**config.mk**
```make
export PLATFORM = ihp-sg13g2
export DESIGN_NAME = serial_subtractor_nand_flat
export DESIGN_NICKNAME = d
export VERILOG_FILES = /design/src/rtl/serial_subtractor_nand_if.sv /design/src/rtl/serial_subtractor_nand.sv /design/src/flat_wrapper.sv
export SDC_FILE = /design/constraint.sdc
export NUM_CORES = 1
export LEC_CHECK = 0
export ABC_AREA = 0
export BUFFER_PORTS_ARGS = -buffer_cell sg13g2_buf_2
export CAP_MARGIN = 10
export CORE_ASPECT_RATIO = 1.4
export CORE_MARGIN = 20
export CORE_UTILIZATION = 60
export DETAILED_ROUTE_END_ITERATION = 10
export GPL_TIMING_DRIVEN = 0
export PLACE_DENSITY = 0.86
export SYNTH_ARGS = -nofsm -noshare
export SYNTH_HDL_FRONTEND = slang
export SYNTH_SLANG_ARGS = --single-unit
```
**constraint.sdc**
```tcl
create_clock -name clk -period 1.7 [get_ports clk]
set_input_delay 0.085 -clock clk [delete_from_list [all_inputs] [get_ports clk]]
set_output_delay 0.085 -clock clk [all_outputs]
set_load 0.1 [all_outputs]
```
**src/rtl/serial_subtractor_nand_if.sv**
```systemverilog
// Handshake and operand/result bundle for serial_subtractor_nand.
// SERIAL_SUBTRACTOR_OVF_EN adds the registered signed-overflow flag ovf.
interface serial_subtractor_nand_if #(
  parameter int unsigned WIDTH = 8
);
  logic             start;
  logic [WIDTH-1:0] a;
  logic [WIDTH-1:0] b;
  logic             busy;
  logic             done;
  logic [WIDTH-1:0] diff;
  logic             bout;
`ifdef SERIAL_SUBTRACTOR_OVF_EN
  logic             ovf;
`endif

  modport master (
`ifdef SERIAL_SUBTRACTOR_OVF_EN
    input  ovf,
`endif
    output start, a, b,
    input  busy, done, diff, bout
  );

  modport slave (
`ifdef SERIAL_SUBTRACTOR_OVF_EN
    output ovf,
`endif
    input  start, a, b,
    output busy, done, diff, bout
  );
endinterface

```
**src/rtl/serial_subtractor_nand.sv**
```systemverilog
// Bit-serial WIDTH-bit subtractor (diff = a - b), LSB first, built from NAND-only cells.
// Optional macro SERIAL_SUBTRACTOR_OVF_EN adds the registered signed-overflow output ovf.

// NAND-only half subtractor: d = x ^ y, bo = ~x & y.
module serial_subtractor_nand_hs (
  input  logic x,
  input  logic y,
  output logic d,
  output logic bo
);
  logic n_xy;
  logic n_x_nxy;
  logic n_y_nxy;
  logic n_x;
  logic n_nx_y;

  assign n_xy    = ~(x & y);
  assign n_x_nxy = ~(x & n_xy);
  assign n_y_nxy = ~(y & n_xy);
  assign d       = ~(n_x_nxy & n_y_nxy);

  assign n_x     = ~(x & x);
  assign n_nx_y  = ~(n_x & y);
  assign bo      = ~(n_nx_y & n_nx_y);
endmodule

// Full subtractor from two half subtractors; borrows merged by a NAND-built OR.
module serial_subtractor_nand_fs (
  input  logic x,
  input  logic y,
  input  logic bin,
  output logic d,
  output logic bo
);
  logic d1;
  logic b1;
  logic b2;
  logic n_b1;
  logic n_b2;

  serial_subtractor_nand_hs u_hs0 (.x(x),  .y(y),   .d(d1), .bo(b1));
  serial_subtractor_nand_hs u_hs1 (.x(d1), .y(bin), .d(d),  .bo(b2));

  assign n_b1 = ~(b1 & b1);
  assign n_b2 = ~(b2 & b2);
  assign bo   = ~(n_b1 & n_b2);
endmodule

module serial_subtractor_nand #(
  parameter int unsigned WIDTH = 8
) (
  input  logic                  clk,
  input  logic                  rst_n,
  serial_subtractor_nand_if.slave bus
);
  localparam int unsigned CW = (WIDTH > 1) ? $clog2(WIDTH) : 1;

  typedef enum logic {
    IDLE  = 1'b0,
    SHIFT = 1'b1
  } state_t;

  state_t           state;
  state_t           state_nxt;
  logic             capture;
  logic             last_bit;

  logic [WIDTH-1:0] op_a;
  logic [WIDTH-1:0] op_b;
  logic [WIDTH-1:0] res;
  logic             borrow;
  logic [CW-1:0]    cnt;

  logic [WIDTH-1:0] diff_q;
  logic             bout_q;
  logic             done_q;

  logic             cell_d;
  logic             cell_bo;
  logic [WIDTH-1:0] res_nxt;

`ifdef SERIAL_SUBTRACTOR_OVF_EN
  logic             a_msb;
  logic             b_msb;
  logic             ovf_q;
`endif

  serial_subtractor_nand_fs u_cell (
    .x  (op_a[0]),
    .y  (op_b[0]),
    .bin(borrow),
    .d  (cell_d),
    .bo (cell_bo)
  );

  assign res_nxt = {cell_d, res[WIDTH-1:1]};

  always_ff @(posedge clk) begin
    if (!rst_n) begin
      state <= IDLE;
    end else begin
      state <= state_nxt;
    end
  end

  always_comb begin
    state_nxt = state;
    capture   = 1'b0;
    last_bit  = 1'b0;
    case (state)
      IDLE: begin
        if (bus.start) begin
          capture   = 1'b1;
          state_nxt = SHIFT;
        end
      end
      SHIFT: begin
        if (cnt == CW'(WIDTH - 1)) begin
          last_bit  = 1'b1;
          state_nxt = IDLE;
        end
      end
      default: state_nxt = IDLE;
    endcase
  end

  // The final bit's difference is merged straight into diff so the result lands
  // on the same edge as the last shift, without an extra drain cycle.
  always_ff @(posedge clk) begin
    if (!rst_n) begin
      op_a   <= '0;
      op_b   <= '0;
      res    <= '0;
      borrow <= 1'b0;
      cnt    <= '0;
      diff_q <= '0;
      bout_q <= 1'b0;
      done_q <= 1'b0;
`ifdef SERIAL_SUBTRACTOR_OVF_EN
      a_msb  <= 1'b0;
      b_msb  <= 1'b0;
      ovf_q  <= 1'b0;
`endif
    end else begin
      done_q <= 1'b0;
      if (capture) begin
        op_a   <= bus.a;
        op_b   <= bus.b;
        res    <= '0;
        borrow <= 1'b0;
        cnt    <= '0;
`ifdef SERIAL_SUBTRACTOR_OVF_EN
        a_msb  <= bus.a[WIDTH-1];
        b_msb  <= bus.b[WIDTH-1];
`endif
      end else if (state == SHIFT) begin
        op_a   <= op_a >> 1;
        op_b   <= op_b >> 1;
        res    <= res_nxt;
        borrow <= cell_bo;
        cnt    <= cnt + 1'b1;
        if (last_bit) begin
          diff_q <= res_nxt;
          bout_q <= cell_bo;
          done_q <= 1'b1;
`ifdef SERIAL_SUBTRACTOR_OVF_EN
          ovf_q  <= (a_msb ^ b_msb) & (a_msb ^ cell_d);
`endif
        end
      end
    end
  end

  assign bus.busy = (state == SHIFT);
  assign bus.done = done_q;
  assign bus.diff = diff_q;
  assign bus.bout = bout_q;
`ifdef SERIAL_SUBTRACTOR_OVF_EN
  assign bus.ovf  = ovf_q;
`endif
endmodule

```
**src/flat_wrapper.sv**
```systemverilog
// flat-port wrapper written by rule: the top's interface ports become plain ports
module serial_subtractor_nand_flat 
#(
  parameter int unsigned WIDTH = 8
)
  (clk, rst_n, bus_start, bus_a, bus_b, bus_busy, bus_done, bus_diff, bus_bout);
  serial_subtractor_nand_if #(.WIDTH(WIDTH)) bus_i ();
  input  logic clk;
  input  logic rst_n;
  input wire logic [$bits(bus_i.start)-1:0] bus_start;
  input wire logic [$bits(bus_i.a)-1:0] bus_a;
  input wire logic [$bits(bus_i.b)-1:0] bus_b;
  output wire logic [$bits(bus_i.busy)-1:0] bus_busy;
  output wire logic [$bits(bus_i.done)-1:0] bus_done;
  output wire logic [$bits(bus_i.diff)-1:0] bus_diff;
  output wire logic [$bits(bus_i.bout)-1:0] bus_bout;
  assign bus_i.start = bus_start;
  assign bus_i.a = bus_a;
  assign bus_i.b = bus_b;
  assign bus_busy = bus_i.busy;
  assign bus_done = bus_i.done;
  assign bus_diff = bus_i.diff;
  assign bus_bout = bus_i.bout;
  serial_subtractor_nand #(.WIDTH(WIDTH)) u_core (.clk(clk), .rst_n(rst_n), .bus(bus_i));
endmodule
```
==> results.toml, run 1 <==
[synthesis]
synthTopCellsByCount = "dfrbpq_1 (38), a21oi_1 (26), nor2_1 (23), and2_1 (20), mux2_1 (14)"
yosysWarnings = 1
ys_seq_area_share_pct = 57.1
yosysTopAreaCell = "dfrbpq_1"
mappedNetlistArea_um2 = 3260
synth_most_common_cell = "dfrbpq_1"
synth_area_leaders = "dfrbpq_1 (57%), mux2_1 (7.8%), a21oi_1 (7.2%), and2_1 (5.6%), nor2_1 (5.1%)"
synth_top_area_share_pct = 57.1
netlist_instances = 179
synth.avg_cell_area_um2 = 18.2
ys.flop_type = "dfrbpq_1"
synthDistinctLibCells = 23
ys_ff_latch = 38

[clock_network]
cts_setup_buffers = 0
cts_hold_repair.buffers = 0
cts.sinks = 38
post_cts_resized = 0
cts_root_buffer = "buf_4"
cts_tree = "built"
insertion_delay_ns = 0.22
numCtsBuffers = 9
cts.reportedPaths.clkPinSlew_ns = 0.04
cts.path.max_buffers = 2
h-tree-depth = 3

[pwr]
leakage_uw = 0.0914
powerDensity_nw_per_um2 = 443
ir_drop_mv = 2.91

[place]
dpl.hpwl_um = 4210
place.port_buffers = 28
gp_congestion = 0.497
pre_cts_slack_ns = 0.519

[timing]
tightestPinTransition_ns = 0.237
skew_ns = 0.00278
layout_setup_ws_ns = 0.556
fmaxAchievable_ghz = 0.874
timing.hold.ws_ns = 0.0360
tns_ns = 0
drv_slew = 0
layout_min_cycle_time_ns = 1.14
slew_headroom_pct = 90.5
hold_viol = 0
rsz0062_at_grt = "no"
period_share_pct = 67.3
finalSetupViolCount = 0
drv_fanout = 0

[setup_path]
crit_arrival_ns = 1.24
slowest_delay_ns = 0.21
critPathLaunchType = "flip-flop"
critPathKind = "reg -> reg"
required_ns = 1.80
cp_max_fo = 8
cp_top_family = "buffers and inverters"
cp_slowest_cell = "dfrbpq_1"
path_cells = "buf_2 > buf_1 > buf_2 > buf_1 > and2_1 > a21oi_1 > nor2_1"
crit_buf_inv = 4
endpoint_kind = "flip-flop"

[outcome]
status = "completed"

[grt]
grt_pass1_vias = 1425
grt_antenna_before_repair = 0
grt_max_degree = 9
grt_pass1_wl_um = 8710
track_usage_pct = 6.24
overflow = 0

[route]
vias_per_cell = 5.33
ant_nets = 0
wl_per_cell_um = 20.4
drc = 0
drtIter0Drc = 53
vias = 1418
wl_um = 5420
drt-pass1-iter-count = 4

[flow_run]
cap_viol_max_count = 0

[die]
placementRows = 22
core-area_um2 = 5150
fp.dieW_um = 102
die-area_um2 = 13000
tap_cells = 0
floorplan.initialDensity_pct = 63.3
die_h_um = 127
ios = 30

[finish]
final_nets = 285
area_growth_syn_to_layout_pct = 22.8
diodes = 0
drive_above_1_share_pct = 17.7
fin_util_pct = 77.7

[hold_path]
hold_path.class = "in -> reg"
path summary, 6_finish.rpt:
path	start	to	slack [ns]	cells after the start
setup / recovery	u_core.bus.busy	u_core.op_b[4]	0.56	7
hold reg to reg	u_core.op_b[7]	u_core.op_b[7]	0.30	2
setup reg to reg	u_core.bus.busy	u_core.op_b[4]	0.56	7
hold / removal	bus_a[7]	u_core.op_a[7]	0.04	3
metrics by stage:
stage,power (uW),instances,area (um2)
after floorplan,1350,216,3530
after global placement,1380,244,3780
after detailed placement,1390,255,3860
after CTS,1780,266,4000
after global routing,1830,266,4000
final,1770,266,4000
cell usage in the layout (no fill, tap or decap), drive strengths merged:
cell type / Yosys / layout
a21o: 1 / 1
a21oi: 26 / 26
a22oi: 9 / 9
and2: 21 / 21
and4: 1 / 1
buf: 10 / 58
dfrbpq: 38 / 38
inv: 13 / 15
mux2: 14 / 14
nand2: 8 / 8
nand2b: 1 / 1
nand3: 1 / 1
nor2: 24 / 24
nor2b: 2 / 2
o21ai: 3 / 3
or2: 1 / 1
tiehi: 1 / 38
xnor2: 4 / 4
xor2: 1 / 1
worst register-to-register path: stages (launching register included):
cell      delay [ns]
dfrbpq_1        0.21
buf_2           0.10
buf_1           0.16
buf_2           0.13
buf_1           0.16
and2_1          0.14
a21oi_1         0.05
nor2_1          0.07
registers in the layout, indices dropped and copies added, names as in the netlist:
| register | count |
|---|---|
| u_core.borrow | 1 |
| u_core.bus.bout | 1 |
| u_core.bus.busy | 1 |
| u_core.bus.diff | 8 |
| u_core.bus.done | 1 |
| u_core.cnt | 3 |
| u_core.op_a | 8 |
| u_core.op_b | 8 |
| u_core.res | 7 |
cell families (layout without fill, tap and decap cells):
logic type / Yosys count / after routing / share of synthesized area, %
flip-flops: 38 / 38 / 57.1
AND/OR/NAND/NOR: 59 / 59 / 15.0
AO/OA/AOI/OAI: 39 / 39 / 11.5
XOR/XNOR: 5 / 5 / 2.23
other: 1 / 38 / 0.223
buffers and inverters: 23 / 73 / 6.18
multiplexers: 14 / 14 / 7.80
layer usage:
layer   GRT usage [%]  routed length [um]  vias up
Metal2           17.6                3170      635
Metal4          0.193                 146        0
Metal1              -                   -      758
Metal3           8.59                2110       25
Metal5              0                   0        -
area by class of cell:
cell class / instances / area (um2)
buffer: 10 / 131
clock buffer: 9 / 131
clock inverter: 2 / 10.9
fill: 224 / 1150
inverter: 13 / 70.8
multi-input combinational: 117 / 1190
sequential: 38 / 1860
tie: 38 / 276
timing repair buffer: 39 / 334
power breakdown:
part,switching (uW),internal [uW]
sequential,10.8,1240
combinational,71.6,58.7
clock,197,197
total,279,1500
Note: power is estimated with default switching activity, not from simulation.
==> run 2: changes to the inputs <==
--- a/config.mk
+++ b/config.mk
@@ -10,10 +10,10 @@
 export CAP_MARGIN = 10
 export CORE_ASPECT_RATIO = 1.4
 export CORE_MARGIN = 20
-export CORE_UTILIZATION = 60
+export CORE_UTILIZATION = 50
 export DETAILED_ROUTE_END_ITERATION = 10
 export GPL_TIMING_DRIVEN = 0
-export PLACE_DENSITY = 0.86
+export PLACE_DENSITY = 0.76
 export SYNTH_ARGS = -nofsm -noshare
 export SYNTH_HDL_FRONTEND = slang
 export SYNTH_SLANG_ARGS = --single-unit
==> constraint.sdc (replaced) <==
create_clock -name clk -period 1 [get_ports clk]
set_input_delay 0.05 -clock clk [delete_from_list [all_inputs] [get_ports clk]]
set_output_delay 0.05 -clock clk [all_outputs]
set_load 0.1 [all_outputs]
==> run 2 against run 1 <==
Clock skew increased by 0.0054 ns. Utilization decreased by 11 points. Combinational power grew 77%. Die area is 13% higher. Worst hold slack got worse by 0.019 ns. Clock-buffer cell count grew 5. Highest routed layer unchanged.
==> results.toml, run 2 (synthesis gave the netlist of run 1 again) <==
[outcome]
status = "completed"

[die]
floorplan.initialDensity_pct = 53.1
fp.dieW_um = 108
placementRows = 24
die_h_um = 136
core-area_um2 = 6140
die-area_um2 = 14700
ios = 30
tap_cells = 0

[timing]
finalSetupViolCount = 0
period_share_pct = 93.9
timing.hold.ws_ns = 0.0167
slew_headroom_pct = 90.6
drv_fanout = 0
tightestPinTransition_ns = 0.236
drv_slew = 0
layout_min_cycle_time_ns = 0.939
rsz0062_at_grt = "no"
skew_ns = 0.00816
hold_viol = 0
fmaxAchievable_ghz = 1.07

[route]
wl_per_cell_um = 19.7
wl_metal4_um = 63
vias_per_cell = 4.88
drt-pass1-iter-count = 4
ant_nets = 0
metal2_length_um = 3270
drc = 0
wl_um = 5390
drtIter0Drc = 58
wl_metal3_um = 2050
vias = 1333

[clock_network]
h-tree-depth = 3
cts.reportedPaths.clkPinSlew_ns = 0.05
insertion_delay_ns = 0.23
cts.path.max_buffers = 2
numCtsBuffers = 9
cts.sinks = 38
cts_root_buffer = "buf_4"
cts_tree = "built"

[finish]
num-fill-cells = 318
ff_latch_area_um2 = 1870
stdcell_count = 273
layout_commonest_cell = "tiehi"
final_cell_area_um2 = 4120
area_growth_syn_to_layout_pct = 26.3
diodes = 0
multi_input_area_um2 = 1190
layout_common_cells = "tiehi (38), dfrbpq_1 (36), buf_2 (34), a21oi_1 (26), nor2_1 (23)"
drive_above_1_share_pct = 19.8
fin_util_pct = 67.0
final_nets = 287

[setup_path]
critPathLaunchType = "flip-flop"
endpoint_kind = "flip-flop"
required_ns = 1.11
crit_arrival_ns = 1.05
critPathKind = "reg -> reg"
cp_max_fo = 8

[place]
dpl.hpwl_um = 4080
dp.cells = 255
place.port_buffers = 28
dpl_cell_area_um2 = 3860
gp_congestion = 0.502

[pwr]
seq_power_share_pct = 68.4
power.switching_uw = 497
intPower_uw = 2610
leakage_uw = 0.146
switching_share_pct = 16.0
ir_drop_mv = 5.75
powerDensity_nw_per_um2 = 755
clkPwrFrac_pct = 24.2
pwr-share-comb_pct = 7.4

[grt]
grt_max_degree = 9
grt_pass1_vias = 1438
grt_pass1_wl_um = 8930
track_usage_pct = 5.73
grt_antenna_before_repair = 0
overflow = 0

[hold_path]
hold_path.class = "in -> reg"

[flow_run]
cap_viol_max_count = 0
run 2: cell count changes in the layout (fill, tap and decap cells not counted):
cell | before | now
buf_4 | 9 | 12
dfrbpq_1 | 38 | 36
dfrbpq_2 | 0 | 2
dlygate4sd3_1 | 0 | 2
buf_2 | 33 | 34
buf_8 | 3 | 4
run 2: final cells by class:
type                       instances  share of cell area, %
buffer                            10                   3.17
clock buffer                      14                   4.06
clock inverter                     2                  0.265
inverter                          13                   1.72
multi-input combinational        117                   28.9
sequential                        38                   45.3
tie                               38                   6.70
timing repair buffer              41                   9.88
run 2: layer usage:
metal	share of wire [%]	track usage (%)	vias to the layer above
Metal1	-	-	766
Metal4	1.2	0	0
Metal2	61	16.6	557
Metal5	0	0	-
Metal3	38	7.75	10
run 2: repair_timing:
item,CTS,global route
endpoints found under the hold margin,2,0
hold buffers,2,0
gates resized for setup,4,7
setup buffers,0,0
setup endpoints to repair,27,24
run 2: through the flow:
step | power [uW] | setup WS (ns) | setup TNS [ns]
6_report | 3110 | 0.0613 | 0
5_1_grt | 3230 | 0.00645 | 0
4_1_cts | 3120 | 0.0128 | 0
3_5_place_dp | 2370 | -0.130 | -1.76
3_3_place_gp | 2350 | 0.171 | 0
2_1_floorplan | 2300 | 0.0564 | 0
run 2: critical path, stage by stage (launching register included):
cell and delay, ns:
dfrbpq_1 0.21, and4_1 0.19, and2_2 0.12, buf_8 0.07
buf_4 0.11, a22oi_1 0.08, inv_1 0.04
run 2: path summary, 6_finish.rpt:
kind                                    startpoint            endpoint  slack, ns  cells past startpoint
worst max-delay path                 u_core.cnt[2]  u_core.bus.diff[5]       0.06                      6
worst min-delay path                         rst_n      u_core.op_b[7]       0.02                      3
worst max register to register       u_core.cnt[2]  u_core.bus.diff[5]       0.06                      6
worst min register to register  u_core.bus.diff[0]  u_core.bus.diff[0]       0.30                      2
run 2: power groups by stage:
stage | combinational, uW | clock, uW | sequential (uW)
finish | 230 | 751 | 2130
global route | 256 | 846 | 2130
CTS | 222 | 772 | 2130
detailed placement | 214 | 0 | 2150
global placement | 201 | 0 | 2150
floorplan | 142 | 0 | 2150
==> run 3: changes to the inputs <==
--- a/config.mk
+++ b/config.mk
@@ -12,7 +12,6 @@
 export CORE_MARGIN = 20
 export CORE_UTILIZATION = 50
 export DETAILED_ROUTE_END_ITERATION = 10
-export GPL_TIMING_DRIVEN = 0
 export PLACE_DENSITY = 0.76
 export SYNTH_ARGS = -nofsm -noshare
 export SYNTH_HDL_FRONTEND = slang
==> run 3 against run 2 <==
Sequential power hardly changed. Via count is 1.1% lower. Die area stayed put. Flip-flop and latch count stayed put. Critical path depth is 1 lower. Worst setup slack better by 0.072 ns. Power is 1.1% lower. Clock skew is 0.0021 ns lower. Sequential share of layout area is 1.3 points higher. Critical endpoint is now u_core.bus.diff[3]. Largest cell class unchanged. Largest power group unchanged. Highest routed layer unchanged.
==> results.toml, run 3 (synthesis gave the netlist of run 1 again) <==
[clock_network]
cts.path.max_buffers = 2
cts.sinks = 38
insertion_delay_ns = 0.22
cts_setup_buffers = 0
h-tree-depth = 3
numCtsBuffers = 9
cts_tree = "built"
cts.reportedPaths.clkPinSlew_ns = 0.04
post_cts_resized = 0
cts_hold_repair.buffers = 2
cts_root_buffer = "buf_4"

[die]
ios = 30
tap_cells = 0
placementRows = 24
fp.dieW_um = 108
floorplan.initialDensity_pct = 53.1
die_h_um = 136
core-area_um2 = 6140
die-area_um2 = 14700

[setup_path]
endpoint_kind = "flip-flop"
rrSetupSlack_ns = 0.13
cp_max_fo = 8
startpoint = "u_core.cnt[0]"
endpoint = "u_core.bus.diff[3]"
crit_arrival_ns = 0.97
critPathKind = "reg -> reg"
rr_startpoint = "u_core.cnt[0]"
rr_worst_depth = 5
required_ns = 1.11
regToRegEndpoint = "u_core.bus.diff[3]"
critPathLaunchType = "flip-flop"

[route]
wl_um = 5170
dr.max_layer_used = "Metal4"
vias = 1318
drt-pass1-iter-count = 4
drc = 0
wl_metal3_um = 2010
ant_nets = 0
vias_per_cell = 4.90
wl_metal4_um = 79
metal2_length_um = 3080
wl_per_cell_um = 19.2
drtIter0Drc = 45

[timing]
layout_min_cycle_time_ns = 0.867
drv_slew = 0
tns_ns = 0
period_share_pct = 86.7
skew_ns = 0.00602
hold_viol = 0
tightestPinTransition_ns = 0.220
rsz0062_at_grt = "no"
finalSetupViolCount = 0
timing.hold.ws_ns = 0.0173
slew_headroom_pct = 91.2
fmaxAchievable_ghz = 1.15
drv_fanout = 0

[pwr]
powerDensity_nw_per_um2 = 769
power_uw = 3070
ir_drop_mv = 5.63
leakage_uw = 0.148

[grt]
grt_max_degree = 9
grt_pass1_vias = 1421
grt_antenna_before_repair = 0
grt_pass1_wl_um = 8500
track_usage_pct = 5.51
overflow = 0

[outcome]
status = "completed"

[finish]
layout_commonest_cell = "tiehi"
area_growth_syn_to_layout_pct = 22.7
final_nets = 283
layout_common_cells = "tiehi (38), dfrbpq_1 (37), buf_2 (31), a21oi_1 (26), nor2_1 (23)"
diodes = 0
fin_util_pct = 65.1
drive_above_1_share_pct = 16.4

[place]
gp_congestion = 0.498
dpl.hpwl_um = 4090
place.port_buffers = 29

[flow_run]
cap_viol_max_count = 0

[hold_path]
hold_path.class = "in -> reg"
==> run 3: cell types whose count changed in the layout (fill, tap and decap cells not counted), sizes merged <==
cell and change:
buf -4
==> run 3: how the worst min path moves through the flow <==
| stage | startpoint | end | slack (ns) | cells after the start |
|---|---|---|---|---|
| floorplan | rst_n | u_core.op_a[7] | 0.15 | 2 |
| global placement | bus_a[7] | u_core.op_a[7] | 0.22 | 3 |
| finish | rst_n | u_core.op_a[7] | 0.02 | 3 |
| global route | rst_n | u_core.op_b[7] | 0.01 | 3 |
| detailed placement | bus_b[7] | u_core.op_b[7] | 0.23 | 3 |
| CTS | rst_n | u_core.op_a[7] | 0.008 | 3 |
==> run 3: worst max-delay path: stages, from the launching register on <==
cell and delay [ns]:
dfrbpq_1 0.22, and4_1 0.18, and2_2 0.12, buf_4 0.11
a22oi_1 0.07, inv_1 0.04
==> run 3: per-stage QoR <==
stage / instances / cell area [um2] / setup slack (ns)
final: 269 / 4000 / 0.133
after global routing: 269 / 4000 / 0.0658
after CTS: 269 / 4000 / 0.132
after detailed placement: 251 / 3790 / 0.150
after global placement: 251 / 3790 / 0.162
after floorplan: 216 / 3530 / 0.0564
==> run 3: layer usage <==
layer	global-route usage, %	up-vias
Metal1	-	757
Metal2	15.3	553
Metal3	7.90	8
Metal4	0	0
Metal5	0	-
==> run 3: final cells by class <==
| class | instances | area [um2] |
|---|---|---|
| multi-input combinational | 117 | 1190 |
| fill | 334 | 2140 |
| inverter | 13 | 70.8 |
| timing repair buffer | 47 | 423 |
| clock buffer | 14 | 167 |
| sequential | 38 | 1860 |
| tie | 38 | 276 |
| clock inverter | 2 | 10.9 |
==> run 3: power breakdown <==
group          internal [uW]  switching, uW
Clock                    391            350
Sequential              2110           19.1
Combinational           94.0            111
Total                   2590            481
